<file path="src/rtl/router_dest_reader_if.sv">
// FIFO-read and destination-stream signal bundle for one router output port.
// master = drain engine side, slave = FIFO/destination side.
interface router_dest_reader_if;
    logic       vld_out;
    logic [7:0] data_out;
    logic       read_enb;
    logic       sink_ready;
    logic [7:0] out_data;
    logic       out_valid;
    logic       out_sop;
    logic       out_eop;

    modport master (
        input  vld_out, data_out, sink_ready,
        output read_enb, out_data, out_valid, out_sop, out_eop
    );

    modport slave (
        output vld_out, data_out, sink_ready,
        input  read_enb, out_data, out_valid, out_sop, out_eop
    );
endinterface

</file>
<file path="src/rtl/router_dest_reader.sv">
// Destination-side drain engine: reads header/payload/parity from the port FIFO and streams payload.
// Optional macro ROUTER_PARITY_CHK_EN enables the parity accumulator and parity_err reporting.
module router_dest_reader #(
    parameter int unsigned START_DELAY   = 2,
    parameter int unsigned ABORT_TIMEOUT = 31
) (
    input  logic                        clock,
    input  logic                        reset,
    router_dest_reader_if.master        rif,
    output logic [1:0]                  pkt_addr,
    output logic [5:0]                  pkt_len,
    output logic                        pkt_done,
    output logic                        parity_err,
    output logic                        pkt_abort,
    output logic                        busy
);
    localparam int unsigned DW = 8;
    localparam int unsigned LW = 6;
    localparam int unsigned CW = 5;
    localparam logic [CW-1:0] START_CNT  = CW'(START_DELAY);
    localparam logic [CW-1:0] ABORT_LAST = CW'(ABORT_TIMEOUT - 1);

    typedef enum logic [1:0] {IDLE, HEADER, PAYLOAD, PARITY} state_t;

    state_t        state, state_next;
    logic [CW-1:0] wait_cnt;
    logic [CW-1:0] to_cnt;
    logic [LW-1:0] issued;
    logic [LW-1:0] rx_cnt;
    logic          rd_inflight;
    logic [DW-1:0] out_data_q;
    logic          out_valid_q, out_sop_q, out_eop_q;

    logic          read_enb_c;
    logic          capture_c;
    logic          to_count_c;
    logic          abort_c;
    logic [LW-1:0] hdr_len_c;

    assign hdr_len_c = rif.data_out[7:2];

    // The read strobe must track vld_out in the same cycle, so it is decoded, not registered.
    assign rif.read_enb  = read_enb_c & ~reset;
    assign rif.out_data  = out_data_q;
    assign rif.out_valid = out_valid_q;
    assign rif.out_sop   = out_sop_q;
    assign rif.out_eop   = out_eop_q;

    always_ff @(posedge clock) begin
        if (reset) state <= IDLE;
        else       state <= state_next;
    end

    // Next state, read issue, capture and timeout decode.
    always_comb begin
        state_next = state;
        read_enb_c = 1'b0;
        capture_c  = 1'b0;
        to_count_c = 1'b0;
        abort_c    = 1'b0;
        case (state)
            IDLE: begin
                // pkt_done/pkt_abort high marks the mandatory one-cycle gap before a new header.
                if (rif.vld_out && !pkt_done && !pkt_abort && (wait_cnt == START_CNT)) begin
                    read_enb_c = 1'b1;
                    state_next = HEADER;
                end
            end
            HEADER: begin
                capture_c = rd_inflight;
                if (rd_inflight)
                    state_next = (hdr_len_c == '0) ? PARITY : PAYLOAD;
            end
            PAYLOAD: begin
                read_enb_c = rif.vld_out && rif.sink_ready && !rd_inflight && (issued < pkt_len);
                capture_c  = rd_inflight;
                if (rd_inflight && (rx_cnt == pkt_len - LW'(1)))
                    state_next = PARITY;
            end
            PARITY: begin
                read_enb_c = rif.vld_out && !rd_inflight;
                capture_c  = rd_inflight;
                if (rd_inflight)
                    state_next = IDLE;
            end
            default: state_next = IDLE;
        endcase
        if (state != IDLE) begin
            to_count_c = !rif.vld_out && !rd_inflight;
            if (to_count_c && (to_cnt == ABORT_LAST)) begin
                abort_c    = 1'b1;
                state_next = IDLE;
            end
        end
    end

    // Counters, read tracking and registered outputs.
    always_ff @(posedge clock) begin
        if (reset) begin
            wait_cnt    <= '0;
            to_cnt      <= '0;
            issued      <= '0;
            rx_cnt      <= '0;
            rd_inflight <= 1'b0;
            out_data_q  <= '0;
            out_valid_q <= 1'b0;
            out_sop_q   <= 1'b0;
            out_eop_q   <= 1'b0;
            pkt_addr    <= '0;
            pkt_len     <= '0;
            pkt_done    <= 1'b0;
            pkt_abort   <= 1'b0;
            busy        <= 1'b0;
        end else begin
            out_valid_q <= 1'b0;
            out_sop_q   <= 1'b0;
            out_eop_q   <= 1'b0;
            pkt_done    <= 1'b0;
            pkt_abort   <= abort_c;
            busy        <= (state_next != IDLE);
            rd_inflight <= read_enb_c;

            if ((state != IDLE) || !rif.vld_out || pkt_done || pkt_abort || read_enb_c)
                wait_cnt <= '0;
            else if (wait_cnt != START_CNT)
                wait_cnt <= wait_cnt + CW'(1);

            if ((state == IDLE) || capture_c || abort_c || !to_count_c)
                to_cnt <= '0;
            else
                to_cnt <= to_cnt + CW'(1);

            if (state != PAYLOAD)
                issued <= '0;
            else if (read_enb_c)
                issued <= issued + LW'(1);

            if (capture_c) begin
                case (state)
                    HEADER: begin
                        pkt_len  <= hdr_len_c;
                        pkt_addr <= rif.data_out[1:0];
                        rx_cnt   <= '0;
                    end
                    PAYLOAD: begin
                        out_data_q  <= rif.data_out;
                        out_valid_q <= 1'b1;
                        out_sop_q   <= (rx_cnt == '0);
                        out_eop_q   <= (rx_cnt == pkt_len - LW'(1));
                        rx_cnt      <= rx_cnt + LW'(1);
                    end
                    PARITY:  pkt_done <= 1'b1;
                    default: ;
                endcase
            end
        end
    end

`ifdef ROUTER_PARITY_CHK_EN
    logic [DW-1:0] acc;

    // Running XOR of header and payload, compared against the trailing parity byte.
    always_ff @(posedge clock) begin
        if (reset) begin
            acc        <= '0;
            parity_err <= 1'b0;
        end else begin
            parity_err <= 1'b0;
            if (capture_c) begin
                case (state)
                    HEADER:  acc        <= rif.data_out;
                    PAYLOAD: acc        <= acc ^ rif.data_out;
                    PARITY:  parity_err <= (acc != rif.data_out);
                    default: ;
                endcase
            end
        end
    end
`else
    assign parity_err = 1'b0;
`endif

endmodule

</file>
<file path="src/flat_wrapper.sv">
// flat-port wrapper written by rule: the top's interface ports become plain ports
module router_dest_reader_flat 
#(
    parameter int unsigned START_DELAY   = 2,
    parameter int unsigned ABORT_TIMEOUT = 31
)
  (clock, reset, pkt_addr, pkt_len, pkt_done, parity_err, pkt_abort, busy, rif_vld_out, rif_data_out, rif_sink_ready, rif_read_enb, rif_out_data, rif_out_valid, rif_out_sop, rif_out_eop);
  router_dest_reader_if rif_i ();
  input  logic clock;
  input  logic reset;
  output logic [1:0] pkt_addr;
  output logic [5:0] pkt_len;
  output logic pkt_done;
  output logic parity_err;
  output logic pkt_abort;
  output logic busy;
  input wire logic [$bits(rif_i.vld_out)-1:0] rif_vld_out;
  input wire logic [$bits(rif_i.data_out)-1:0] rif_data_out;
  input wire logic [$bits(rif_i.sink_ready)-1:0] rif_sink_ready;
  output wire logic [$bits(rif_i.read_enb)-1:0] rif_read_enb;
  output wire logic [$bits(rif_i.out_data)-1:0] rif_out_data;
  output wire logic [$bits(rif_i.out_valid)-1:0] rif_out_valid;
  output wire logic [$bits(rif_i.out_sop)-1:0] rif_out_sop;
  output wire logic [$bits(rif_i.out_eop)-1:0] rif_out_eop;
  assign rif_i.vld_out = rif_vld_out;
  assign rif_i.data_out = rif_data_out;
  assign rif_i.sink_ready = rif_sink_ready;
  assign rif_read_enb = rif_i.read_enb;
  assign rif_out_data = rif_i.out_data;
  assign rif_out_valid = rif_i.out_valid;
  assign rif_out_sop = rif_i.out_sop;
  assign rif_out_eop = rif_i.out_eop;
  router_dest_reader #(.START_DELAY(START_DELAY), .ABORT_TIMEOUT(ABORT_TIMEOUT)) u_core (.clock(clock), .reset(reset), .rif(rif_i), .pkt_addr(pkt_addr), .pkt_len(pkt_len), .pkt_done(pkt_done), .parity_err(parity_err), .pkt_abort(pkt_abort), .busy(busy));
endmodule
</file>
<file path="config.mk">
export PLATFORM = ihp-sg13g2
export DESIGN_NAME = router_dest_reader_flat
export DESIGN_NICKNAME = d
export VERILOG_FILES = /design/src/rtl/router_dest_reader_if.sv /design/src/rtl/router_dest_reader.sv /design/src/flat_wrapper.sv
export SDC_FILE = /design/constraint.sdc
export NUM_CORES = 1
export LEC_CHECK = 0
export BUFFER_PORTS_ARGS = -buffer_cell sg13g2_buf_2
export CORE_MARGIN = 20
export CORE_UTILIZATION = 44
export CTS_CLUSTER_SIZE = 6
export DETAILED_ROUTE_END_ITERATION = 16
export PLACE_DENSITY_LB_ADDON = 0.08
export REMOVE_ABC_BUFFERS = 1
export SLEW_MARGIN = 20
export SYNTH_ARGS = -nofsm -noshare
export SYNTH_HDL_FRONTEND = slang
export SYNTH_SLANG_ARGS = --single-unit
</file>
<file path="constraint.sdc">
create_clock -name clock -period 1.5 [get_ports clock]
set_input_delay 0.075 -clock clock [delete_from_list [all_inputs] [get_ports clock]]
set_output_delay 0.075 -clock clock [all_outputs]
set_load 0.02 [all_outputs]
</file>
* Yosys cells after proc, flatten, opt, wreduce, memory -nomap -nowiden
Index checks and enable logic that the tools add are counted.
Cells by class: reductions and logical operators 37, bitwise operators 4, add/subtract/negate cells 5, magnitude comparators 1, eq/ne operators 8, multiplexer cells 17
Operators by type and width (count):
- $add 6x1->6 const B | 2
- $logic_not 6->1 | 2
- $mux 2 | 6
- $pmux 6 s2 | 1
- $add 5x1->5 const B | 2
- $logic_and 1x1->1 | 10
- $mux 1 | 8
- $pmux 2 s4 | 1
- $reduce_or 2->1 | 4
- $logic_or 1x1->1 | 7
- $eq 6x6->1 | 1
- $lt 6x6->1 | 1
- $reduce_and 2->1 | 3
- $reduce_bool 2->1 | 3
- $reduce_or 3->1 | 2
- $sub 6x1->6 const B | 1
- $eq 5x2->1 const B | 1
- $eq 5x5->1 const B | 1
- $logic_not 1->1 | 5
- $ne 5x2->1 const B | 1
- $eq 2x2->1 const B | 2
- $not 1->1 | 3
- $pmux 1 s3 | 1
- $eq 2x1->1 const B | 1
- other kinds (3) | 3
Storage, ports and cells: output and inout bits 24, logic and storage cells 87, input bits 12, register bits after elaboration 47

* Longest topological paths before layout
Gate-level depths: netlist of the first run.
depth in word-level cells 9, depth in mapped cells 7, gate-level depth less buffers 6

* Worst setup path before layout of the first run
Ideal clock, no wire load.
kind reg-to-reg, start point reg u_core.pkt_len[4], end point reg u_core.issued[4], setup slack 259 ps, cell stages (with the launch flop) 8, library setup time 122 ps, required time 1378 ps, path buffers 1, clock period less this slack 1241 ps, arrival 1120 ps, cells stage by stage dfrbpq_1 -> nor2b_2 -> nor4_1 -> or3_1 -> or4_1 -> buf_4 -> a21oi_2 -> mux2_1
On the way: longest elaborated chain between the ends 3
RTL lines:
- start, declared | line router_dest_reader.sv:11 | output logic [5:0] pkt_len,
- start signal, assigned | line router_dest_reader.sv:141 | pkt_len <= hdr_len_c;
- $lt 6x6->1 | line router_dest_reader.sv:75 | read_enb_c = rif.vld_out && rif.sink_ready && !rd_inflight && (issued < pkt_len);
- $logic_and 1x1->1 | line router_dest_reader.sv:75
- $pmux 1 s3 | line router_dest_reader.sv:61 | case (state)
- end signal, assigned | line router_dest_reader.sv:136 | issued <= issued + LW'(1);
- end, declared | line router_dest_reader.sv:28 | logic [LW-1:0] issued;
No other way between the ends. A chain may end at the register's enable or synchronous reset.

* Final worst setup path of the first run
start point reg u_core.pkt_len[4], end point reg u_core.issued[3]
The elaborated chain is that of the path after synthesis.

==> results.py, run 1 <==
metrics = {
    "run_status": {
        "status": "finished, final reports clean",
    },
    "yosys": {
        "ys.flop_type": "dfrbpq_1",
        "yosysWarnings": 1,
        "synth_top_area_cell": "dfrbpq_1",
        "synth.most_common_cell": "dfrbpq_1",
        "syn-mean-instance-area_um2": 15.8,
        "syn_inst": 286,
        "synth_area_mm2": 0.00453,
        "synth.distinct_cells": 31,
        "synth.area.top_cells": "dfrbpq_1 (51%), nand2_1 (7.4%), a21oi_1 (5.4%)",
        "synth-seq-cells": 47,
        "ys_seq_area_frac": 0.508,
        "yosysTopAreaCellShare": 0.508,
        "synth_common_cells": "dfrbpq_1 (47), nand2_1 (46), a21oi_1 (27)",
    },
    "floorplanning": {
        "taps": 0,
        "ios": 36,
        "die_area_mm2": 0.0200,
        "coreArea_mm2": 0.00995,
        "dieHeight_um": 141,
        "die_x_um": 141,
        "num_rows": 26,
        "initial_core_util": 0.455,
    },
    "placed_design": {
        "port_buffers": 34,
        "dpl.hpwl_mm": 6.20,
        "globalplace.congestion": 0.498,
        "dp.cells": 369,
        "post-place-ws_ps": 192,
    },
    "clock_network": {
        "clk_pin_slew_ps": 50,
        "cts_made_buffers": 9,
        "htreeDepth": 3,
        "cts_max_path_buffers": 2,
        "clock_latency_ps": 240,
        "numClockSinks": 47,
        "cts_tree": "built",
        "clk_root_buffer_cell": "buf_4",
    },
    "setup_path": {
        "path_class": "flop to flop",
        "end_kind": "flop",
        "crit_fanout": 7,
        "cp.required_ps": 1620,
        "worstSetupStartpointType": "flop",
        "critPathArrivalTime_ps": 1440,
    },
    "worst_hold_path": {
        "holdCritPathClass": "input pin to flop",
    },
    "cells_and_area": {
        "drive_above_1_share": 0.134,
        "instances_no_fill": 382,
        "n_antenna_cell": 0,
        "final_nets": 395,
        "fillers": 589,
        "area_growth_pct": 18.8,
    },
    "sta": {
        "worst_slack_ps": 174,
        "hold_viol": 0,
        "skew_ps": 6.96,
        "drv_slew": 0,
        "setup_viol": 0,
        "finalSetupTns_ps": 0,
        "drv_fanout": 0,
        "fmax_ghz": 0.754,
        "tightest_slew_ps": 365,
        "layout_min_cycle_time_ps": 1330,
        "rsz0062_at_grt": "no",
        "relSlewSlack": 0.855,
        "layout_worst_path_cycle_share": 0.884,
    },
    "global_routing": {
        "grt_pass1_wl_mm": 12.7,
        "grt_pass1_vias": 2103,
        "grt_util_all_layers": 0.0576,
        "antenna_found_initial": 0,
        "grt_overflow": 0,
        "grt_max_degree": 9,
    },
    "drt": {
        "vias": 2087,
        "drt_iter0_drc": 89,
        "ant_nets": 0,
        "wl_mm": 7.97,
        "drt_pass1_iterations": 4,
        "wire_per_inst_um": 20.9,
        "vias_per_cell": 5.46,
        "drc": 0,
    },
    "power_and_ir_drop": {
        "leakage_uw": 0.302,
        "powerDensity_mw_per_mm2": 424,
        "vdd_drop_max_mv": 6.60,
    },
    "run": {
        "max_cap_violations": 0,
    },
}
worst max-delay path, cell delays in order (launching register included):
cell,delay (ps)
dfrbpq_1,240
nor2b_2,160
nor4_1,50
or3_1,180
or4_1,300
a21oi_2,110
mux2_1,160
kinds of logic after synthesis:
kind of cell           after synthesis  share of synthesized area
AO/OA/AOI/OAI                       55                      0.127
XOR/XNOR                            13                     0.0417
buffers and inverters               24                     0.0352
flip-flops                          47                      0.508
multiplexers                         3                     0.0120
other                                2                    0.00320
AND/OR/NAND/NOR                    142                      0.273
report_power, final:
| part | total, uW | internal [uW] | switching, uW |
|---|---|---|---|
| logic | 79.7 | 31.5 | 48.1 |
| registers | 1720 | 1710 | 11.1 |
| clock network | 488 | 222 | 265 |
| total | 2280 | 1960 | 324 |
layer usage:
layer,vias up,track usage,routed length (um)
Metal5,-,0,0
Metal1,1167,-,-
Metal4,0,0,133
Metal2,887,0.146,4390
Metal3,33,0.0910,3440
layout by cell type (no fill, tap or decap), types with 2 or more instances in the layout:
master,instances
tiehi,47
nand2_1,46
dfrbpq_1,46
buf_2,34
a21oi_1,27
nor2_1,26
buf_1,15
inv_1,13
nor4_1,11
o21ai_1,9
xor2_1,9
buf_4,9
nor2b_1,8
nand2b_1,8
nand3_1,8
nor3_1,7
and2_1,7
a21o_1,6
nand4_1,6
a221oi_1,5
a22oi_1,5
nand3b_1,4
xnor2_1,4
or3_1,3
a21oi_2,3
mux2_1,3
dlygate4sd3_1,3
nand2b_2,2
or2_1,2
path summary, 6_finish.rpt:
kind                                                to              startpoint  cells past startpoint  slack (ps)
worst max-delay path                  u_core.issued[3]       u_core.pkt_len[4]                      6         170
worst min register to register  u_core.rif.out_data[2]  u_core.rif.out_data[2]                      2         300
worst min-delay path            u_core.rif.out_data[7]         rif_data_out[7]                      3          20
worst max register to register        u_core.issued[3]       u_core.pkt_len[4]                      6         170
through the flow:
| stage | total power (uW) | hold slack (ps) | area, um2 | util |
|---|---|---|---|---|
| floorplan | 1780 | 128 | 4770 | - |
| global placement | 1810 | 253 | 5190 | 0.521 |
| detailed placement | 1810 | 259 | 5190 | 0.521 |
| CTS | 2300 | 0.688 | 5320 | 0.535 |
| global route | 2370 | 0.875 | 5380 | 0.541 |
| finish | 2280 | 19.4 | 5380 | 0.541 |
timing repair:
item / in CTS / in global routing
setup buffers: 0 / 0
hold endpoints to repair: 0 / 4
setup endpoints to repair: 0 / 1
hold buffers: 0 / 3
resized for setup: 0 / 2
flip-flops by register name, indices dropped and copies added (netlist names), 2 cells and up:
signal	count
u_core.rif.out_data	8
u_core.pkt_len	6
u_core.state	2
u_core.wait_cnt	5
u_core.rx_cnt	6
u_core.pkt_addr	2
u_core.to_cnt	5
u_core.issued	6
area by class of cell:
class / instances / area, um2 / area share
Timing Repair Buffer: 52 / 466 / 0.0866
Inverter: 12 / 65.3 / 0.0121
Clock buffer: 9 / 131 / 0.0243
Sequential cell: 47 / 2300 / 0.428
Tie cell: 48 / 348 / 0.0647
Multi-Input combinational cell: 213 / 2060 / 0.383
Clock inverter: 1 / 5.44 / 0.00101
No activity file was read; power rests on OpenSTA's default activity.
==> run 2: changes to the inputs <==
- BUFFER_PORTS_ARGS: -buffer_cell sg13g2_buf_2 -> -buffer_cell sg13g2_buf_1
- CELL_PAD_IN_SITES_DETAIL_PLACEMENT: not set -> 1
- CELL_PAD_IN_SITES_GLOBAL_PLACEMENT: not set -> 1
- CORE_UTILIZATION: 44 -> 46
==> run 2 against run 1 <==
Effect of this change:
- register-to-register slack about the same
- first-iteration DRC count grew 7.9%
- critical path depth increased by 1
- sequential power about the same
- worst hold slack gained 9.0 ps
- via count grew 2.4%
- final cell count is 0.52% lower
- worst setup slack got worse by 39 ps
- clock skew down 2.8 ps
- combinational power down 3%
- utilization rose by 2.6 points
- flip-flop and latch count is the same
- critical path type is now flop to output port
==> results.py, run 2 (synthesized netlist as in run 1, its figures left out) <==
metrics = {
    "setup_path": {
        "path_class": "flop to output port",
        "end_kind": "output port",
        "critical_path.cell_chain": "nor2b_2 > nor4_1 > or3_1 > nor3_2 > nor2b_1 > nor2_1 > buf_1",
        "endpoint": "rif_read_enb",
        "regToRegSetupSlack_ps": 160,
        "critPathArrivalTime_ps": 1290,
        "worstSetupStartpointType": "flop",
        "crit_fanout": 6,
        "r2r-end": "u_core.issued[2]",
        "rr_worst_depth": 6,
        "slowest_delay_ps": 230,
        "crit_path_top_delay_cell": "dfrbpq_1",
        "cp.required_ps": 1420,
        "r2r_start": "u_core.pkt_len[4]",
        "startpoint": "u_core.pkt_len[4]",
    },
    "clock_network": {
        "postCtsSetupBuffers": 0,
        "cts_tree": "built",
        "clk_pin_slew_ps": 50,
        "numClockSinks": 47,
        "htreeDepth": 3,
        "clk_root_buffer_cell": "buf_4",
        "cts_made_buffers": 9,
        "clock_latency_ps": 230,
        "cts_max_path_buffers": 2,
    },
    "power_and_ir_drop": {
        "vdd_drop_max_mv": 5.00,
        "leakage_uw": 0.229,
        "p_total_uw": 2280,
        "powerDensity_mw_per_mm2": 431,
    },
    "floorplanning": {
        "die_x_um": 139,
        "num_rows": 25,
        "die_area_mm2": 0.0194,
        "coreArea_mm2": 0.00934,
        "initial_core_util": 0.485,
        "ios": 36,
        "taps": 0,
        "dieHeight_um": 139,
    },
    "cells_and_area": {
        "final_util": 0.567,
        "layout_common_cells": "buf_1 (47), tiehi (47), nand2_1 (46), dfrbpq_1 (46), a21oi_1 (27)",
        "drive_above_1_share": 0.0526,
        "n_antenna_cell": 0,
        "fin_area_mm2": 0.00530,
        "largest_register_ffs": 8,
        "area_growth_pct": 16.9,
        "final_nets": 393,
        "fillers": 668,
    },
    "sta": {
        "drv_slew": 0,
        "tightest_slew_ps": 382,
        "hold_viol": 0,
        "setup_viol": 0,
        "skew_ps": 4.12,
        "drv_fanout": 0,
        "rsz0062_at_grt": "no",
        "relSlewSlack": 0.848,
        "fmax_ghz": 0.732,
        "finalSetupTns_ps": 0,
        "layout_worst_path_cycle_share": 0.910,
        "layout_min_cycle_time_ps": 1370,
    },
    "run": {
        "max_cap_violations": 0,
    },
    "placed_design": {
        "place_area_mm2": 0.00513,
        "port_buffers": 34,
        "globalplace.congestion": 0.501,
        "dpl.hpwl_mm": 7.09,
    },
    "global_routing": {
        "grt_util_all_layers": 0.0648,
        "grt_max_degree": 9,
        "grt_pass1_wl_mm": 14.2,
        "grt_pass1_vias": 2278,
        "antenna_found_initial": 0,
        "grt_overflow": 0,
    },
    "worst_hold_path": {
        "holdCritPathClass": "input pin to flop",
    },
    "drt": {
        "drc": 0,
        "drt_iter0_drc": 96,
        "ant_nets": 0,
        "wire_per_inst_um": 23.7,
        "vias_per_cell": 5.63,
        "drt_pass1_iterations": 4,
        "wl_mm": 9.02,
        "vias": 2138,
    },
    "run_status": {
        "status": "finished, final reports clean",
    },
}
-- run 2: worst min-delay path by stage --
| stage | depth (start not counted) | slack [ps] | from | endpoint |
|---|---|---|---|---|
| after floorplan | 1 | 130 | reset | u_core.pkt_addr[0] |
| after global placement | 3 | 250 | rif_data_out[1] | u_core.rif.out_data[1] |
| after detailed placement | 3 | 270 | rif_data_out[0] | u_core.rif.out_data[0] |
| after CTS | 3 | 10 | rif_data_out[0] | u_core.rif.out_data[0] |
| after global routing | 3 | 20 | rif_data_out[7] | u_core.pkt_len[5] |
| final | 3 | 30 | rif_data_out[1] | u_core.rif.out_data[1] |
-- run 2: power breakdown --
part | switching (uW) | internal, uW
Clock | 266 | 222
Combinational | 50.8 | 26.9
Sequential | 10.6 | 1700
Total | 328 | 1950
-- run 2: what timing repair did --
item                                    CTS  global route
endpoints found under the hold margin     0             1
hold buffers                              0             1
resized for setup                         0             3
endpoints found under the setup margin    0             1
-- run 2: layout make-up --
type | instances | area, um2 | share of cell area
sequential | 47 | 2300 | 0.435
multi-input combinational | 213 | 2060 | 0.389
clock inverter | 1 | 5.44 | 0.00103
inverter | 12 | 67.1 | 0.0127
timing repair buffer | 50 | 381 | 0.0719
clock buffer | 9 | 131 | 0.0247
tie | 48 | 348 | 0.0658
-- run 2: worst max-delay path, delay by kind of cell (launching register included) --
kind | cells | cell delay (ps)
buffers and inverters | 1 | 130
flip-flops | 1 | 230
AND/OR/NAND/NOR | 6 | 700
-- run 2: routing by layer --
| metal | GRT usage | wire length [um] |
|---|---|---|
| Metal2 | 0.169 | 5120 |
| Metal3 | 0.0993 | 3780 |
| Metal4 | 0 | 121 |
| Metal5 | 0 | 0 |
-- run 2: per-stage QoR --
step           hold slack [ps]  setup slack, ps  cells
2_1_floorplan              128              199    320
3_3_place_gp               254              257    369
3_5_place_dp               265              191    369
4_1_cts                   13.5             62.0    379
5_1_grt                   24.1             16.4    380
6_report                  28.4              134    380
